### config.mk
export PLATFORM = ihp-sg13g2
export DESIGN_NAME = spi_minion_frontend
export DESIGN_NICKNAME = d
export VERILOG_FILES = /design/src/rtl/spi_minion_pkg.sv /design/src/rtl/spi_pad_sync.sv /design/src/rtl/spi_minion_frontend.sv
export SDC_FILE = /design/constraint.sdc
export NUM_CORES = 1
export LEC_CHECK = 0
export BUFFER_PORTS_ARGS = -buffer_cell sg13g2_buf_2
export CAP_MARGIN = 15
export CELL_PAD_IN_SITES_DETAIL_PLACEMENT = 2
export CELL_PAD_IN_SITES_GLOBAL_PLACEMENT = 2
export CORE_ASPECT_RATIO = 1.4
export CORE_UTILIZATION = 30
export DETAILED_ROUTE_END_ITERATION = 10
export PLACE_DENSITY_LB_ADDON = 0.2
export SYNTH_ARGS = -nofsm -noshare
export SYNTH_HDL_FRONTEND = slang
export SYNTH_SLANG_ARGS = --single-unit
### constraint.sdc
create_clock -name clk -period 2.8 [get_ports clk]
set_clock_uncertainty 0.15 [all_clocks]
set_input_delay 0.42 -clock clk [delete_from_list [all_inputs] [get_ports clk]]
set_output_delay 0.42 -clock clk [all_outputs]
set_load 0.05 [all_outputs]
### src/rtl/spi_minion_pkg.sv
// Shared types and default sizing for the SPI minion front-end.
package spi_minion_pkg;
  typedef enum logic {IDLE = 1'b0, ACTIVE = 1'b1} state_t;
  localparam int DEF_NBITS       = 32;
  localparam int DEF_SYNC_STAGES = 2;
endpackage

### src/rtl/spi_pad_sync.sv
// Pad-bit synchronizer with edge pulses derived from the last stage and one delayed copy.
module spi_pad_sync #(
  parameter int   SYNC_STAGES = 2,
  parameter logic RST_VAL     = 1'b0
) (
  input  logic clk,
  input  logic reset,
  input  logic i_pad,
  output logic o_lvl,
  output logic o_rise,
  output logic o_fall
);
  logic [SYNC_STAGES-1:0] r_sync;
  logic                   r_dly;

  always_ff @(posedge clk or posedge reset) begin
    if (reset) begin
      r_sync <= {SYNC_STAGES{RST_VAL}};
      r_dly  <= RST_VAL;
    end else begin
      r_sync <= {r_sync[SYNC_STAGES-2:0], i_pad};
      r_dly  <= r_sync[SYNC_STAGES-1];
    end
  end

  assign o_lvl  = r_sync[SYNC_STAGES-1];
  assign o_rise = o_lvl & ~r_dly;
  assign o_fall = ~o_lvl & r_dly;
endmodule

### src/rtl/spi_minion_frontend.sv
// SPI mode-0 minion: pad sync, frame deserializer to a one-entry val/rdy buffer, miso serializer.
// Optional macro SPI_MINION_PARITY_EN adds parity_o over the buffered word.
module spi_minion_frontend
  import spi_minion_pkg::*;
#(
  parameter int NBITS       = DEF_NBITS,
  parameter int SYNC_STAGES = DEF_SYNC_STAGES
) (
  input  logic             clk,
  input  logic             reset,
  input  logic             spi_cs,
  input  logic             spi_sclk,
  input  logic             spi_mosi,
  output logic             spi_miso,
  output logic             spi_miso_oeb,
  output logic [NBITS-1:0] recv_msg,
  output logic             recv_val,
  input  logic             recv_rdy,
  input  logic [NBITS-1:0] send_msg,
  input  logic             send_val,
  output logic             send_rdy,
  output logic             overflow,
  output logic             frame_err
`ifdef SPI_MINION_PARITY_EN
  ,output logic            parity_o
`endif
);
  localparam int CW = $clog2(NBITS + 2);

  logic w_cs_lvl, w_cs_rise, w_cs_fall;
  logic w_sclk_lvl, w_sclk_rise, w_sclk_fall;
  logic w_mosi, w_mosi_rise, w_mosi_fall;
  logic w_unused;
  assign w_unused = ^{w_sclk_lvl, w_mosi_rise, w_mosi_fall};

  spi_pad_sync #(.SYNC_STAGES(SYNC_STAGES), .RST_VAL(1'b1)) u_cs (
    .clk(clk), .reset(reset), .i_pad(spi_cs),
    .o_lvl(w_cs_lvl), .o_rise(w_cs_rise), .o_fall(w_cs_fall));
  spi_pad_sync #(.SYNC_STAGES(SYNC_STAGES), .RST_VAL(1'b0)) u_sclk (
    .clk(clk), .reset(reset), .i_pad(spi_sclk),
    .o_lvl(w_sclk_lvl), .o_rise(w_sclk_rise), .o_fall(w_sclk_fall));
  spi_pad_sync #(.SYNC_STAGES(SYNC_STAGES), .RST_VAL(1'b0)) u_mosi (
    .clk(clk), .reset(reset), .i_pad(spi_mosi),
    .o_lvl(w_mosi), .o_rise(w_mosi_rise), .o_fall(w_mosi_fall));

  state_t           r_state, w_next;
  logic [CW-1:0]    r_cnt;
  logic [NBITS-1:0] r_tx, r_rx, r_msg;
  logic             r_val, r_end, r_ovf, r_ferr, r_armed;
  logic [SYNC_STAGES:0] r_flush;
  logic             w_start;

  // A low cs seen right after reset is the synchronizer leaving its reset value,
  // not a real select; only accept cs_fall once cs has been observed high.
  always_ff @(posedge clk or posedge reset) begin
    if (reset) begin
      r_flush <= '0;
      r_armed <= 1'b0;
    end else begin
      r_flush <= {r_flush[SYNC_STAGES-1:0], 1'b1};
      r_armed <= r_armed | (r_flush[SYNC_STAGES] & w_cs_lvl);
    end
  end

  always_ff @(posedge clk or posedge reset) begin
    if (reset) r_state <= IDLE;
    else       r_state <= w_next;
  end

  always_comb begin
    w_next       = r_state;
    w_start      = 1'b0;
    spi_miso     = 1'b0;
    spi_miso_oeb = 1'b1;
    case (r_state)
      IDLE: if (w_cs_fall && r_armed) begin
        w_next  = ACTIVE;
        w_start = 1'b1;
      end
      ACTIVE: begin
        spi_miso     = r_tx[NBITS-1];
        spi_miso_oeb = 1'b0;
        if (w_cs_rise) w_next = IDLE;
      end
      default: w_next = IDLE;
    endcase
  end

  assign send_rdy = w_start & send_val;

  always_ff @(posedge clk or posedge reset) begin
    if (reset) begin
      r_cnt <= '0;
      r_tx  <= '0;
      r_rx  <= '0;
      r_end <= 1'b0;
    end else begin
      r_end <= 1'b0;
      if (w_start) begin
        r_cnt <= '0;
        r_tx  <= send_val ? send_msg : '0;
      end else if (r_state == ACTIVE && w_cs_rise) begin
        r_end <= 1'b1;
      end else if (r_state == ACTIVE) begin
        if (w_sclk_rise) begin
          r_rx <= {r_rx[NBITS-2:0], w_mosi};
          if (r_cnt != CW'(NBITS + 1)) r_cnt <= r_cnt + 1'b1;
        end
        if (w_sclk_fall) r_tx <= {r_tx[NBITS-2:0], 1'b0};
      end
    end
  end

  // Frame end is resolved one cycle after cs_rise; a same-cycle dequeue frees the slot.
  always_ff @(posedge clk or posedge reset) begin
    if (reset) begin
      r_msg  <= '0;
      r_val  <= 1'b0;
      r_ovf  <= 1'b0;
      r_ferr <= 1'b0;
    end else begin
      r_ovf  <= 1'b0;
      r_ferr <= 1'b0;
      if (r_val && recv_rdy) r_val <= 1'b0;
      if (r_end) begin
        if (r_cnt != CW'(NBITS)) r_ferr <= 1'b1;
        else if (!r_val || recv_rdy) begin
          r_msg <= r_rx;
          r_val <= 1'b1;
        end else r_ovf <= 1'b1;
      end
    end
  end

  assign recv_msg  = r_msg;
  assign recv_val  = r_val;
  assign overflow  = r_ovf;
  assign frame_err = r_ferr;

`ifdef SPI_MINION_PARITY_EN
  logic r_par;
  always_ff @(posedge clk or posedge reset) begin
    if (reset) r_par <= 1'b0;
    else if (r_end && r_cnt == CW'(NBITS) && (!r_val || recv_rdy)) r_par <= ^r_rx;
  end
  assign parity_o = r_par;
`endif
endmodule

==> run_summary.xml, run 1 <==
<?xml version="1.0" encoding="UTF-8"?>
<metrics>
  <group name="setup_path">
    <metric name="setup.worst_path.class" unit="">reg -&gt; reg</metric>
    <metric name="critPathSlowestCell" unit="">sg13g2_buf_1</metric>
    <metric name="cp-end-kind" unit="">flop</metric>
    <metric name="max_stage_delay" unit="ns">0.26</metric>
    <metric name="worstPathCellList" unit="">nand3b_1, nor2_2, buf_1, buf_1, buf_1, mux2_1, mux2_1</metric>
    <metric name="timing.critical_path.from_type" unit="">flop</metric>
    <metric name="crit_top_cell" unit="">sg13g2_buf_1</metric>
    <metric name="timing.critical_path.max_delay_family" unit="">buffers and inverters</metric>
    <metric name="cp_num_buf_inv" unit="">3</metric>
    <metric name="worst-path-max-fanout" unit="">8</metric>
    <metric name="cp.required" unit="ns">2.89</metric>
    <metric name="timing.critical_path.arrival" unit="ns">1.87</metric>
  </group>
  <group name="power">
    <metric name="cellInternalPower" unit="mW">4.63</metric>
    <metric name="share_comb_of_total_power" unit="%">7.4</metric>
    <metric name="cellPowerDensity" unit="mW/mm2">480</metric>
    <metric name="clock_power_share" unit="%">42.7</metric>
    <metric name="seq_power_share" unit="%">49.9</metric>
    <metric name="worst_ir_drop_vdd" unit="uV">2100</metric>
    <metric name="power.leakage" unit="nW">1250</metric>
    <metric name="netSwitchingPower" unit="uW">906</metric>
    <metric name="power_switching_share" unit="%">16.4</metric>
  </group>
  <group name="outcome">
    <metric name="run_status" unit="">finished with violations</metric>
    <metric name="violations" unit="">fanout limit</metric>
  </group>
  <group name="cells_and_area">
    <metric name="mostFrequentLayoutCell" unit="">sg13g2_mux2_1</metric>
    <metric name="area_added_between_synthesis_and_finish" unit="%">23.7</metric>
    <metric name="num-nets-final" unit="">543</metric>
    <metric name="top_library_cells_by_usage_in_the_layout_fill_and_taps_aside" unit="">sg13g2_mux2_1, sg13g2_dfrbpq_1, sg13g2_buf_2</metric>
    <metric name="layout.cell_area.non_filler" unit="mm2">0.0115</metric>
    <metric name="post_route_cells_drive_above_1_share" unit="%">25.8</metric>
    <metric name="antenna_cells" unit="">0</metric>
  </group>
  <group name="route">
    <metric name="first_pass_iters" unit="">3</metric>
    <metric name="post_drt_via_cell_ratio" unit="">5.82</metric>
    <metric name="drt_iter0_markers" unit="">112</metric>
    <metric name="wirelength_metal2" unit="um">8210</metric>
    <metric name="wirelength" unit="um">15400</metric>
    <metric name="drc" unit="">0</metric>
    <metric name="wire_per_inst" unit="um">30.2</metric>
    <metric name="antenna_left" unit="">0</metric>
    <metric name="metal4WireLength" unit="um">0</metric>
    <metric name="dr_wl_metal3" unit="um">7210</metric>
    <metric name="routed-via-count" unit="">2973</metric>
  </group>
  <group name="clock_tree">
    <metric name="cts-htree-levels" unit="">5</metric>
    <metric name="cts_made_buffers" unit="">49</metric>
    <metric name="path_clk_slew" unit="ns">0.02</metric>
    <metric name="cts.path.max_buffers" unit="">3</metric>
    <metric name="clk_latency" unit="ns">0.36</metric>
    <metric name="post_cts_gate_resize_count" unit="">0</metric>
    <metric name="clock_sink_count" unit="">119</metric>
    <metric name="clock_tree.root_cell" unit="">sg13g2_buf_8</metric>
    <metric name="clock_tree_from_tritoncts" unit="">built</metric>
  </group>
  <group name="synthesis">
    <metric name="synth_flop_cell" unit="">sg13g2_dfrbpq_1</metric>
    <metric name="post_synthesis_instance_area" unit="mm2">0.00932</metric>
    <metric name="mappedNetlistNets" unit="">391</metric>
    <metric name="synth.lib_cells_used.distinct" unit="">27</metric>
    <metric name="synth.ff_latch_count" unit="">119</metric>
    <metric name="synth_warnings" unit="">1</metric>
    <metric name="synth_sequential_area_ratio" unit="%">62.6</metric>
    <metric name="syn_area_per_cell" unit="um2">26.5</metric>
    <metric name="synthesis.instances" unit="">352</metric>
  </group>
  <group name="die">
    <metric name="fp.dieW" unit="um">184</metric>
    <metric name="row_count" unit="">54</metric>
    <metric name="initial_utilization" unit="%">30.8</metric>
    <metric name="die_height" unit="um">244</metric>
    <metric name="core_region" unit="mm2">0.0303</metric>
    <metric name="die-area" unit="mm2">0.0448</metric>
    <metric name="well_tap_count" unit="">0</metric>
    <metric name="io_pins" unit="">77</metric>
  </group>
  <group name="worst_hold_path">
    <metric name="type_of_the_worst_min_delay_path" unit="">reg -&gt; reg</metric>
  </group>
  <group name="sta">
    <metric name="grt_setup_unrepaired" unit="">false</metric>
    <metric name="tns" unit="ns">0</metric>
    <metric name="final-hold-violation-count" unit="">0</metric>
    <metric name="final_max_slew_viol_count" unit="">0</metric>
    <metric name="fmax" unit="MHz">563</metric>
    <metric name="max-slew-margin-rel" unit="%">88.7</metric>
    <metric name="fanout_violations" unit="">1</metric>
    <metric name="final-setup-viol-count" unit="">0</metric>
    <metric name="finalWorstPathRequiredPeriod" unit="ns">1.78</metric>
    <metric name="tightestPinTransition" unit="ns">0.283</metric>
    <metric name="fin_crit_sh" unit="%">63.5</metric>
  </group>
  <group name="placement">
    <metric name="globalplace.congestion" unit="">0.512</metric>
    <metric name="detailed_place_hpwl" unit="um">11200</metric>
    <metric name="dpl_cell_area" unit="mm2">0.00992</metric>
    <metric name="port_buffers" unit="">76</metric>
  </group>
  <group name="global_routing">
    <metric name="pin_count_of_the_biggest_net_entering_global_routing" unit="">17</metric>
    <metric name="grt_pass1_wl" unit="um">24700</metric>
    <metric name="grt_overflow_total" unit="">0</metric>
    <metric name="grt_usage" unit="%">4.87</metric>
    <metric name="grt_antenna_before_repair" unit="">0</metric>
    <metric name="first_global_vias" unit="">3584</metric>
  </group>
  <group name="job">
    <metric name="drv_cap" unit="">0</metric>
  </group>
</metrics>
==> layer usage <==
metal / GRT usage, % / vias up / part of all wire (%)
Metal2: 11.7 / 1346 / 53
Metal1: - / 1627 / -
Metal3: 8.12 / 0 / 47
Metal5: 0 / - / 0
Metal4: 0 / 0 / 0
==> flip-flops by register name (all words and copies together), names as in the netlist <==
register,cells
recv_msg,32
u_cs.r_dly,1
r_state,1
r_tx,32
frame_err,1
r_end,1
u_cs.r_sync,2
r_flush,3
u_mosi.r_sync,2
r_rx,32
u_sclk.r_dly,1
u_sclk.r_sync,2
r_armed,1
recv_val,1
r_cnt,6
overflow,1
==> logic make-up after synthesis <==
logic type	share of synthesized area, %
AO/OA/AOI/OAI	0.623
XOR/XNOR	0.156
buffers and inverters	4.85
flip-flops	62.6
multiplexers	25.1
other	0.0779
AND/OR/NAND/NOR	6.60
==> worst register-to-register path: cells and delay by family, from the launching register on <==
kind,cells,stage delay [ns]
DFF,1,0.21
and+or+nand+nor,2,0.32
buffers and inverters,3,0.65
muxes,2,0.33
==> layout make-up <==
type / instances / area (um2)
sequential: 119 / 5830
timing repair buffer: 121 / 1050
multi-input combinational: 202 / 3030
tie: 1 / 7.26
fill: 1896 / 18800
inverter: 10 / 56.2
clock buffer: 49 / 1500
clock inverter: 9 / 49.0
==> what timing repair did <==
| item | in CTS | in global routing |
|---|---|---|
| hold buffers | 2 | 1 |
| setup buffers | 0 | 0 |
| hold endpoints to repair | 2 | 1 |
==> cell usage after synthesis, types with 2 or more instances <==
master / number / area, um2
sg13g2_inv_1: 10 / 54.4
sg13g2_nand3_1: 2 / 18.1
sg13g2_buf_4: 5 / 72.6
sg13g2_nand2_1: 5 / 36.3
sg13g2_buf_16: 3 / 136
sg13g2_nor2b_1: 2 / 18.1
sg13g2_dfrbpq_1: 119 / 5830
sg13g2_or3_1: 2 / 25.4
sg13g2_buf_2: 2 / 18.1
sg13g2_nand4_1: 2 / 21.8
sg13g2_buf_1: 4 / 29.0
sg13g2_mux2_1: 129 / 2340
sg13g2_o21ai_1: 4 / 36.3
sg13g2_buf_8: 6 / 142
sg13g2_nand2b_1: 5 / 45.4
sg13g2_nor2_1: 8 / 58.1
sg13g2_and2_1: 32 / 290
sg13g2_nor3_1: 3 / 27.2
==> power groups by stage <==
| stage | clock, mW | combinational, mW | sequential, mW |
|---|---|---|---|
| floorplan | 0 | 0.348 | 2.74 |
| finish | 2.36 | 0.407 | 2.76 |
| global route | 2.51 | 0.451 | 2.79 |
| global placement | 0 | 0.400 | 2.78 |
| CTS | 2.41 | 0.411 | 2.77 |
| detailed placement | 0 | 0.410 | 2.78 |
==> final timing paths <==
path | slack [ns] | endpoint | startpoint | cells past startpoint
max reg2reg | 1.02 | r_tx[23]$_DFFE_PP0P_ | u_cs.r_sync[1]$_DFF_PP1_ | 7
min | 0.04 | u_mosi.r_sync[1]$_DFF_PP0_ | u_mosi.r_sync[0]$_DFF_PP0_ | 0
max in group asynchronous | 1.59 | recv_msg[2]$_DFFE_PP0P_ | reset | 5
max | 1.02 | r_tx[23]$_DFFE_PP0P_ | u_cs.r_sync[1]$_DFF_PP1_ | 7
min reg2reg | 0.04 | u_mosi.r_sync[1]$_DFF_PP0_ | u_mosi.r_sync[0]$_DFF_PP0_ | 0
min in group asynchronous | 0.31 | recv_msg[22]$_DFFE_PP0P_ | reset | 3
==> per-stage QoR <==
stage                     hold WS [ns]  setup WS (ns)  std cells  power, mW  util [%]
final                           0.0429           1.02        511       5.53      38.1
after global routing            0.0469          0.841        511       5.75      38.1
after CTS                      0.00202          0.974        510       5.59      38.0
after detailed placement        0.0362          0.992        450       3.19      32.8
after global placement          0.0360           1.10        450       3.18      32.8
after floorplan                 0.0336          0.979        352       3.09         -
Power figures use the tool's default switching activity.
==> inputs of run 2 (changes only) <==
Clock period 2.8 ns to 1.6 ns, I/O delays scaled along.
==> run 2 against run 1 <==
  * The flow still finishes with violations (fanout limit)
  * Total power increased by 75%
  * Critical path depth decreased by 3
  * Via count increased by 1.9%
  * Register-to-register slack got worse by 0.81 ns
  * Sequential power increased by 75%
  * Die area unchanged
  * First-iteration DRC count decreased by 34%
  * Flip-flop and latch count unchanged
  * Worst setup slack got worse by 0.87 ns
==> run_summary.xml, run 2 (same netlist as run 1, synthesis figures left out) <==
<?xml version="1.0" encoding="UTF-8"?>
<metrics>
  <group name="placement">
    <metric name="globalplace.congestion" unit="">0.509</metric>
    <metric name="place_inst" unit="">456</metric>
    <metric name="detailed_place_hpwl" unit="um">11200</metric>
    <metric name="port_buffers" unit="">76</metric>
  </group>
  <group name="global_routing">
    <metric name="first_global_vias" unit="">3576</metric>
    <metric name="groute.layer.metal4.usage" unit="%">0</metric>
    <metric name="pin_count_of_the_biggest_net_entering_global_routing" unit="">17</metric>
    <metric name="grt_pass1_wl" unit="um">24500</metric>
    <metric name="grt_antenna_before_repair" unit="">0</metric>
    <metric name="grt_usage" unit="%">4.86</metric>
    <metric name="grt_use_metal2" unit="%">11.6</metric>
    <metric name="grt_peak_use_layer" unit="">Metal2</metric>
    <metric name="grt_overflow_total" unit="">0</metric>
    <metric name="groute.layer.metal3.usage" unit="%">8.13</metric>
  </group>
  <group name="setup_path">
    <metric name="critPathSlowestCell" unit="">sg13g2_dfrbpq_1</metric>
    <metric name="setup.worst_path.class" unit="">reg -&gt; out</metric>
    <metric name="worstPathCellList" unit="">nand3b_1, buf_1, nor3_2, buf_4</metric>
    <metric name="cp.required" unit="ns">1.21</metric>
    <metric name="worst-path-max-fanout" unit="">5</metric>
    <metric name="timing.critical_path.from_type" unit="">flop</metric>
    <metric name="timing.critical_path.arrival" unit="ns">1.06</metric>
    <metric name="cp-end-kind" unit="">output pin</metric>
    <metric name="max_stage_delay" unit="ns">0.21</metric>
    <metric name="setup.reg_to_reg.worst_slack" unit="ns">0.21</metric>
  </group>
  <group name="power">
    <metric name="cellPowerDensity" unit="mW/mm2">826</metric>
    <metric name="worst_ir_drop_vdd" unit="uV">9480</metric>
    <metric name="power.leakage" unit="nW">1250</metric>
    <metric name="design_power_total" unit="mW">9.69</metric>
  </group>
  <group name="cells_and_area">
    <metric name="layout.core_utilization" unit="%">38.8</metric>
    <metric name="num-nets-final" unit="">552</metric>
    <metric name="mostFrequentLayoutCell" unit="">sg13g2_mux2_1</metric>
    <metric name="nFillCells" unit="">1876</metric>
    <metric name="top_library_cells_by_usage_in_the_layout_fill_and_taps_aside" unit="">sg13g2_mux2_1, sg13g2_dfrbpq_1, sg13g2_buf_2</metric>
    <metric name="area_added_between_synthesis_and_finish" unit="%">26.0</metric>
    <metric name="antenna_cells" unit="">0</metric>
    <metric name="post_route_cells_drive_above_1_share" unit="%">28.8</metric>
    <metric name="stdcell_count" unit="">520</metric>
  </group>
  <group name="die">
    <metric name="well_tap_count" unit="">0</metric>
    <metric name="initial_utilization" unit="%">30.8</metric>
    <metric name="fp.dieW" unit="um">184</metric>
    <metric name="die_height" unit="um">244</metric>
    <metric name="io_pins" unit="">77</metric>
    <metric name="row_count" unit="">54</metric>
    <metric name="core_region" unit="mm2">0.0303</metric>
    <metric name="die-area" unit="mm2">0.0448</metric>
  </group>
  <group name="clock_tree">
    <metric name="clock_sink_count" unit="">119</metric>
    <metric name="cts.path.max_buffers" unit="">3</metric>
    <metric name="clk_latency" unit="ns">0.36</metric>
    <metric name="cts-htree-levels" unit="">5</metric>
    <metric name="path_clk_slew" unit="ns">0.02</metric>
    <metric name="clock_tree_from_tritoncts" unit="">built</metric>
    <metric name="cts_made_buffers" unit="">49</metric>
    <metric name="clock_tree.root_cell" unit="">sg13g2_buf_8</metric>
  </group>
  <group name="sta">
    <metric name="final_max_slew_viol_count" unit="">0</metric>
    <metric name="fin_crit_sh" unit="%">90.6</metric>
    <metric name="final-hold-violation-count" unit="">0</metric>
    <metric name="timing.hold.ws" unit="ns">0.0408</metric>
    <metric name="final-setup-viol-count" unit="">0</metric>
    <metric name="grt_setup_unrepaired" unit="">false</metric>
    <metric name="finalWorstPathRequiredPeriod" unit="ns">1.45</metric>
    <metric name="max-slew-margin-rel" unit="%">83.3</metric>
    <metric name="tightestPinTransition" unit="ns">0.419</metric>
    <metric name="tns" unit="ns">0</metric>
    <metric name="fanout_violations" unit="">1</metric>
    <metric name="fmax" unit="MHz">690</metric>
  </group>
  <group name="route">
    <metric name="drt_iter0_markers" unit="">74</metric>
    <metric name="routed-via-count" unit="">3030</metric>
    <metric name="post_drt_via_cell_ratio" unit="">5.83</metric>
    <metric name="first_pass_iters" unit="">4</metric>
    <metric name="wirelength" unit="um">15400</metric>
    <metric name="antenna_left" unit="">0</metric>
    <metric name="wire_per_inst" unit="um">29.6</metric>
    <metric name="drc" unit="">0</metric>
  </group>
  <group name="outcome">
    <metric name="violations" unit="">fanout limit</metric>
    <metric name="run_status" unit="">finished with violations</metric>
  </group>
  <group name="worst_hold_path">
    <metric name="type_of_the_worst_min_delay_path" unit="">reg -&gt; reg</metric>
  </group>
  <group name="job">
    <metric name="drv_cap" unit="">0</metric>
  </group>
</metrics>
run 2: cell types whose count changed in the layout (fill, tap and decap cells not counted), moves of 2 or more:
cell                  change
sg13g2_buf_8              +5
sg13g2_buf_4              +3
sg13g2_dlygate4sd3_1      +2
sg13g2_buf_2              +9
sg13g2_buf_1             -10
run 2: worst max-delay path, delay by kind of cell (launching register included):
kind | cells | cell delay [ns]
buf+inv | 2 | 0.26
flops | 1 | 0.21
simple gates | 2 | 0.22
run 2: power breakdown:
part | switching (mW) | total, mW | internal, mW
registers | 0.169 | 4.83 | 4.66
logic | 0.247 | 0.739 | 0.492
clock network | 1.15 | 4.12 | 2.97
total | 1.57 | 9.69 | 8.12
run 2: timing repair:
item,4_1_cts,5_1_grt
setup buffers,0,1
endpoints found under the setup margin,0,1
resized for setup,0,2
hold buffers,5,0
endpoints found under the hold margin,6,0
run 2: layout make-up:
type                    count  area [um2]  area share (%)
clock buffers              49        1500            12.8
clock inverters             9        49.0           0.417
inverters                  10        59.9           0.510
multi-input cells         202        3040            25.9
flip-flops and latches    119        5830            49.7
tie cells                   1        7.26          0.0618
repair buffers            130        1250            10.7
run 2: worst paths after layout:
check                                      startpoint                    endpoint  depth (start not counted)
max                          u_cs.r_sync[1]$_DFF_PP1_                    send_rdy                          4
min                        u_mosi.r_sync[0]$_DFF_PP0_  u_mosi.r_sync[1]$_DFF_PP0_                          0
max reg2reg                  u_cs.r_sync[1]$_DFF_PP1_         r_tx[1]$_DFFE_PP0P_                          7
min reg2reg                u_mosi.r_sync[0]$_DFF_PP0_  u_mosi.r_sync[1]$_DFF_PP0_                          0
max in group asynchronous                       reset        r_rx[21]$_DFFE_PP0P_                          4
min in group asynchronous                       reset        r_rx[10]$_DFFE_PP0P_                          3
run 2: layer usage:
metal   share of wire [%]  wire, um
Metal5                  0         0
Metal4               0.25        38
Metal2                 52      8060
Metal3                 47      7310
run 2: stage by stage:
| stage | instance area [um2] | setup slack (ns) |
|---|---|---|
| 6_report | 11700 | 0.150 |
| 5_1_grt | 11700 | 0.0355 |
| 4_1_cts | 11700 | 0.00394 |
| 3_5_place_dp | 10100 | 0.222 |
| 3_3_place_gp | 10100 | 0.236 |
| 2_1_floorplan | 9320 | 0.0873 |
==> inputs of run 3 (changes only) <==
Settings changed: CORE_UTILIZATION 30 to 38.
==> run 3 against run 2 <==
  * The flow still finishes with violations (fanout limit)
  * Core utilization rose by 10 points
  * Global-route usage is 1.3 points higher
  * Via count fell by 0.20%
  * Cell count decreased by 0.38%
  * Largest cell class unchanged
==> run_summary.xml, run 3 (same netlist as run 1, synthesis figures left out) <==
<?xml version="1.0" encoding="UTF-8"?>
<metrics>
  <group name="placement">
    <metric name="dpl_worst_slack" unit="ns">0.144</metric>
    <metric name="port_buffers" unit="">76</metric>
    <metric name="place_inst" unit="">454</metric>
    <metric name="globalplace.congestion" unit="">0.499</metric>
    <metric name="detailed_place_hpwl" unit="um">11300</metric>
  </group>
  <group name="clock_tree">
    <metric name="cts_made_buffers" unit="">49</metric>
    <metric name="path_clk_slew" unit="ns">0.02</metric>
    <metric name="clock_tree.root_cell" unit="">sg13g2_buf_8</metric>
    <metric name="postCtsSetupRepairBufs" unit="">0</metric>
    <metric name="clock_tree_from_tritoncts" unit="">built</metric>
    <metric name="clk_latency" unit="ns">0.36</metric>
    <metric name="cts.path.max_buffers" unit="">3</metric>
    <metric name="clock_sink_count" unit="">119</metric>
    <metric name="cts-htree-levels" unit="">5</metric>
  </group>
  <group name="outcome">
    <metric name="violations" unit="">fanout limit</metric>
    <metric name="run_status" unit="">finished with violations</metric>
  </group>
  <group name="route">
    <metric name="drt_iter0_markers" unit="">62</metric>
    <metric name="wire_per_inst" unit="um">30.4</metric>
    <metric name="first_pass_iters" unit="">6</metric>
    <metric name="post_drt_via_cell_ratio" unit="">5.84</metric>
    <metric name="routed-via-count" unit="">3024</metric>
    <metric name="drc" unit="">0</metric>
    <metric name="antenna_left" unit="">0</metric>
    <metric name="wirelength" unit="um">15700</metric>
  </group>
  <group name="cells_and_area">
    <metric name="mostFrequentLayoutCell" unit="">sg13g2_mux2_1</metric>
    <metric name="area_added_between_synthesis_and_finish" unit="%">25.9</metric>
    <metric name="stdcell_count" unit="">518</metric>
    <metric name="num-nets-final" unit="">550</metric>
    <metric name="top_library_cells_by_usage_in_the_layout_fill_and_taps_aside" unit="">sg13g2_mux2_1, sg13g2_dfrbpq_1, sg13g2_buf_2</metric>
    <metric name="post_route_cells_drive_above_1_share" unit="%">28.2</metric>
    <metric name="antenna_cells" unit="">0</metric>
  </group>
  <group name="setup_path">
    <metric name="timing.critical_path.arrival" unit="ns">1.55</metric>
    <metric name="ff2ff_path_depth" unit="">6</metric>
    <metric name="critPathSlowestCell" unit="">sg13g2_buf_1</metric>
    <metric name="worst_r2r_endpoint" unit="">r_tx[13]$_DFFE_PP0P_</metric>
    <metric name="cp-end-kind" unit="">flop</metric>
    <metric name="max_stage_delay" unit="ns">0.23</metric>
    <metric name="worst-path-max-fanout" unit="">8</metric>
    <metric name="crit_top_cell" unit="">sg13g2_mux2_1</metric>
    <metric name="cp_num_buf_inv" unit="">2</metric>
    <metric name="crit-reg2reg-launch" unit="">u_cs.r_sync[1]$_DFF_PP1_</metric>
    <metric name="worstPathCellList" unit="">nand3b_1, nor2_2, buf_2, buf_1, mux2_1, mux2_1</metric>
    <metric name="setup.reg_to_reg.worst_slack" unit="ns">0.14</metric>
    <metric name="timing.critical_path.max_delay_family" unit="">buffers and inverters</metric>
    <metric name="cp.required" unit="ns">1.69</metric>
    <metric name="setup.worst_path.class" unit="">reg -&gt; reg</metric>
    <metric name="timing.critical_path.from_type" unit="">flop</metric>
  </group>
  <group name="worst_hold_path">
    <metric name="worstHoldEndpoint" unit="">r_flush[1]$_DFF_PP0_</metric>
    <metric name="hold_path_startpoint" unit="">r_flush[0]$_DFF_PP0_</metric>
    <metric name="min_delay_path_depth" unit="">0</metric>
    <metric name="type_of_the_worst_min_delay_path" unit="">reg -&gt; reg</metric>
  </group>
  <group name="die">
    <metric name="io_pins" unit="">77</metric>
    <metric name="die-area" unit="mm2">0.0369</metric>
    <metric name="initial_utilization" unit="%">38.9</metric>
    <metric name="row_count" unit="">48</metric>
    <metric name="core_region" unit="mm2">0.0240</metric>
    <metric name="die_height" unit="um">220</metric>
    <metric name="fp.dieW" unit="um">167</metric>
    <metric name="well_tap_count" unit="">0</metric>
  </group>
  <group name="sta">
    <metric name="fmax" unit="MHz">685</metric>
    <metric name="finalWorstPathRequiredPeriod" unit="ns">1.46</metric>
    <metric name="final-hold-violation-count" unit="">0</metric>
    <metric name="tns" unit="ns">0</metric>
    <metric name="timing.hold.ws" unit="ns">0.0415</metric>
    <metric name="final_max_slew_viol_count" unit="">0</metric>
    <metric name="final-setup-viol-count" unit="">0</metric>
    <metric name="fin_ws" unit="ns">0.140</metric>
    <metric name="tightestPinTransition" unit="ns">0.275</metric>
    <metric name="max-slew-margin-rel" unit="%">89.0</metric>
    <metric name="grt_setup_unrepaired" unit="">false</metric>
    <metric name="fanout_violations" unit="">1</metric>
    <metric name="fin_crit_sh" unit="%">91.2</metric>
  </group>
  <group name="power">
    <metric name="design_power_total" unit="mW">9.70</metric>
    <metric name="cellPowerDensity" unit="mW/mm2">827</metric>
    <metric name="worst_ir_drop_vdd" unit="uV">9920</metric>
    <metric name="power.leakage" unit="nW">855</metric>
  </group>
  <group name="global_routing">
    <metric name="pin_count_of_the_biggest_net_entering_global_routing" unit="">17</metric>
    <metric name="grt_antenna_before_repair" unit="">0</metric>
    <metric name="grt_overflow_total" unit="">0</metric>
    <metric name="first_global_vias" unit="">3631</metric>
    <metric name="grt_usage" unit="%">6.12</metric>
    <metric name="grt_pass1_wl" unit="um">25300</metric>
  </group>
  <group name="job">
    <metric name="drv_cap" unit="">0</metric>
  </group>
</metrics>
-- run 3: cell types whose count changed in the layout (fill, tap and decap cells not counted) --
cell                  delta
sg13g2_dlygate4sd3_1     +1
sg13g2_buf_4             -2
sg13g2_buf_1             +1
sg13g2_buf_8             +1
sg13g2_buf_2             -3
-- run 3: metrics by stage --
| step | util, % | cell area (um2) |
|---|---|---|
| 6_report | 49.0 | 11700 |
| 5_1_grt | 49.0 | 11700 |
| 4_1_cts | 48.9 | 11700 |
| 3_5_place_dp | 42.0 | 10100 |
| 3_3_place_gp | 42.0 | 10100 |
| 2_1_floorplan | - | 9320 |
-- run 3: worst reg2reg max path, stage by stage (launching register included) --
cell and delay [ns]:
sg13g2_dfrbpq_1 0.21, sg13g2_nand3b_1 0.19, sg13g2_nor2_2 0.09, sg13g2_buf_2 0.15, sg13g2_buf_1 0.23, sg13g2_mux2_1 0.21
sg13g2_mux2_1 0.11
-- run 3: final cells by class --
class	instances	area [um2]
sequential	119	5830
multi-input combinational	202	3040
timing repair buffer	128	1240
clock buffer	49	1500
inverter	10	59.9
tie	1	7.26
fill	1372	12200
clock inverter	9	49.0
-- run 3: worst max-delay path by stage --
stage	from	endpoint	depth (start not counted)
2_1_floorplan	send_val	r_tx[0]$_DFFE_PP0P_	6
3_3_place_gp	u_cs.r_sync[1]$_DFF_PP1_	r_tx[19]$_DFFE_PP0P_	6
3_5_place_dp	u_cs.r_sync[1]$_DFF_PP1_	r_tx[13]$_DFFE_PP0P_	6
4_1_cts	u_cs.r_sync[1]$_DFF_PP1_	send_rdy	3
5_1_grt	u_cs.r_sync[1]$_DFF_PP1_	r_tx[13]$_DFFE_PP0P_	6
6_report	u_cs.r_sync[1]$_DFF_PP1_	r_tx[13]$_DFFE_PP0P_	6
-- run 3: layer usage --
layer / global-route usage, % / wire length [um]
Metal5: 0 / 0
Metal4: 0 / 0
Metal3: 9.46 / 6930
Metal2: 15.8 / 8810
-- run 3: report_power, final --
part | total [mW] | internal [mW] | switching (mW)
registers | 4.83 | 4.66 | 0.176
logic | 0.747 | 0.493 | 0.254
clock network | 4.12 | 2.97 | 1.15
-- run 3: timing repair --
item	4_1_cts	5_1_grt
setup endpoints to repair	0	1
hold buffers	6	0
resized for setup	0	1
endpoints found under the hold margin	9	0
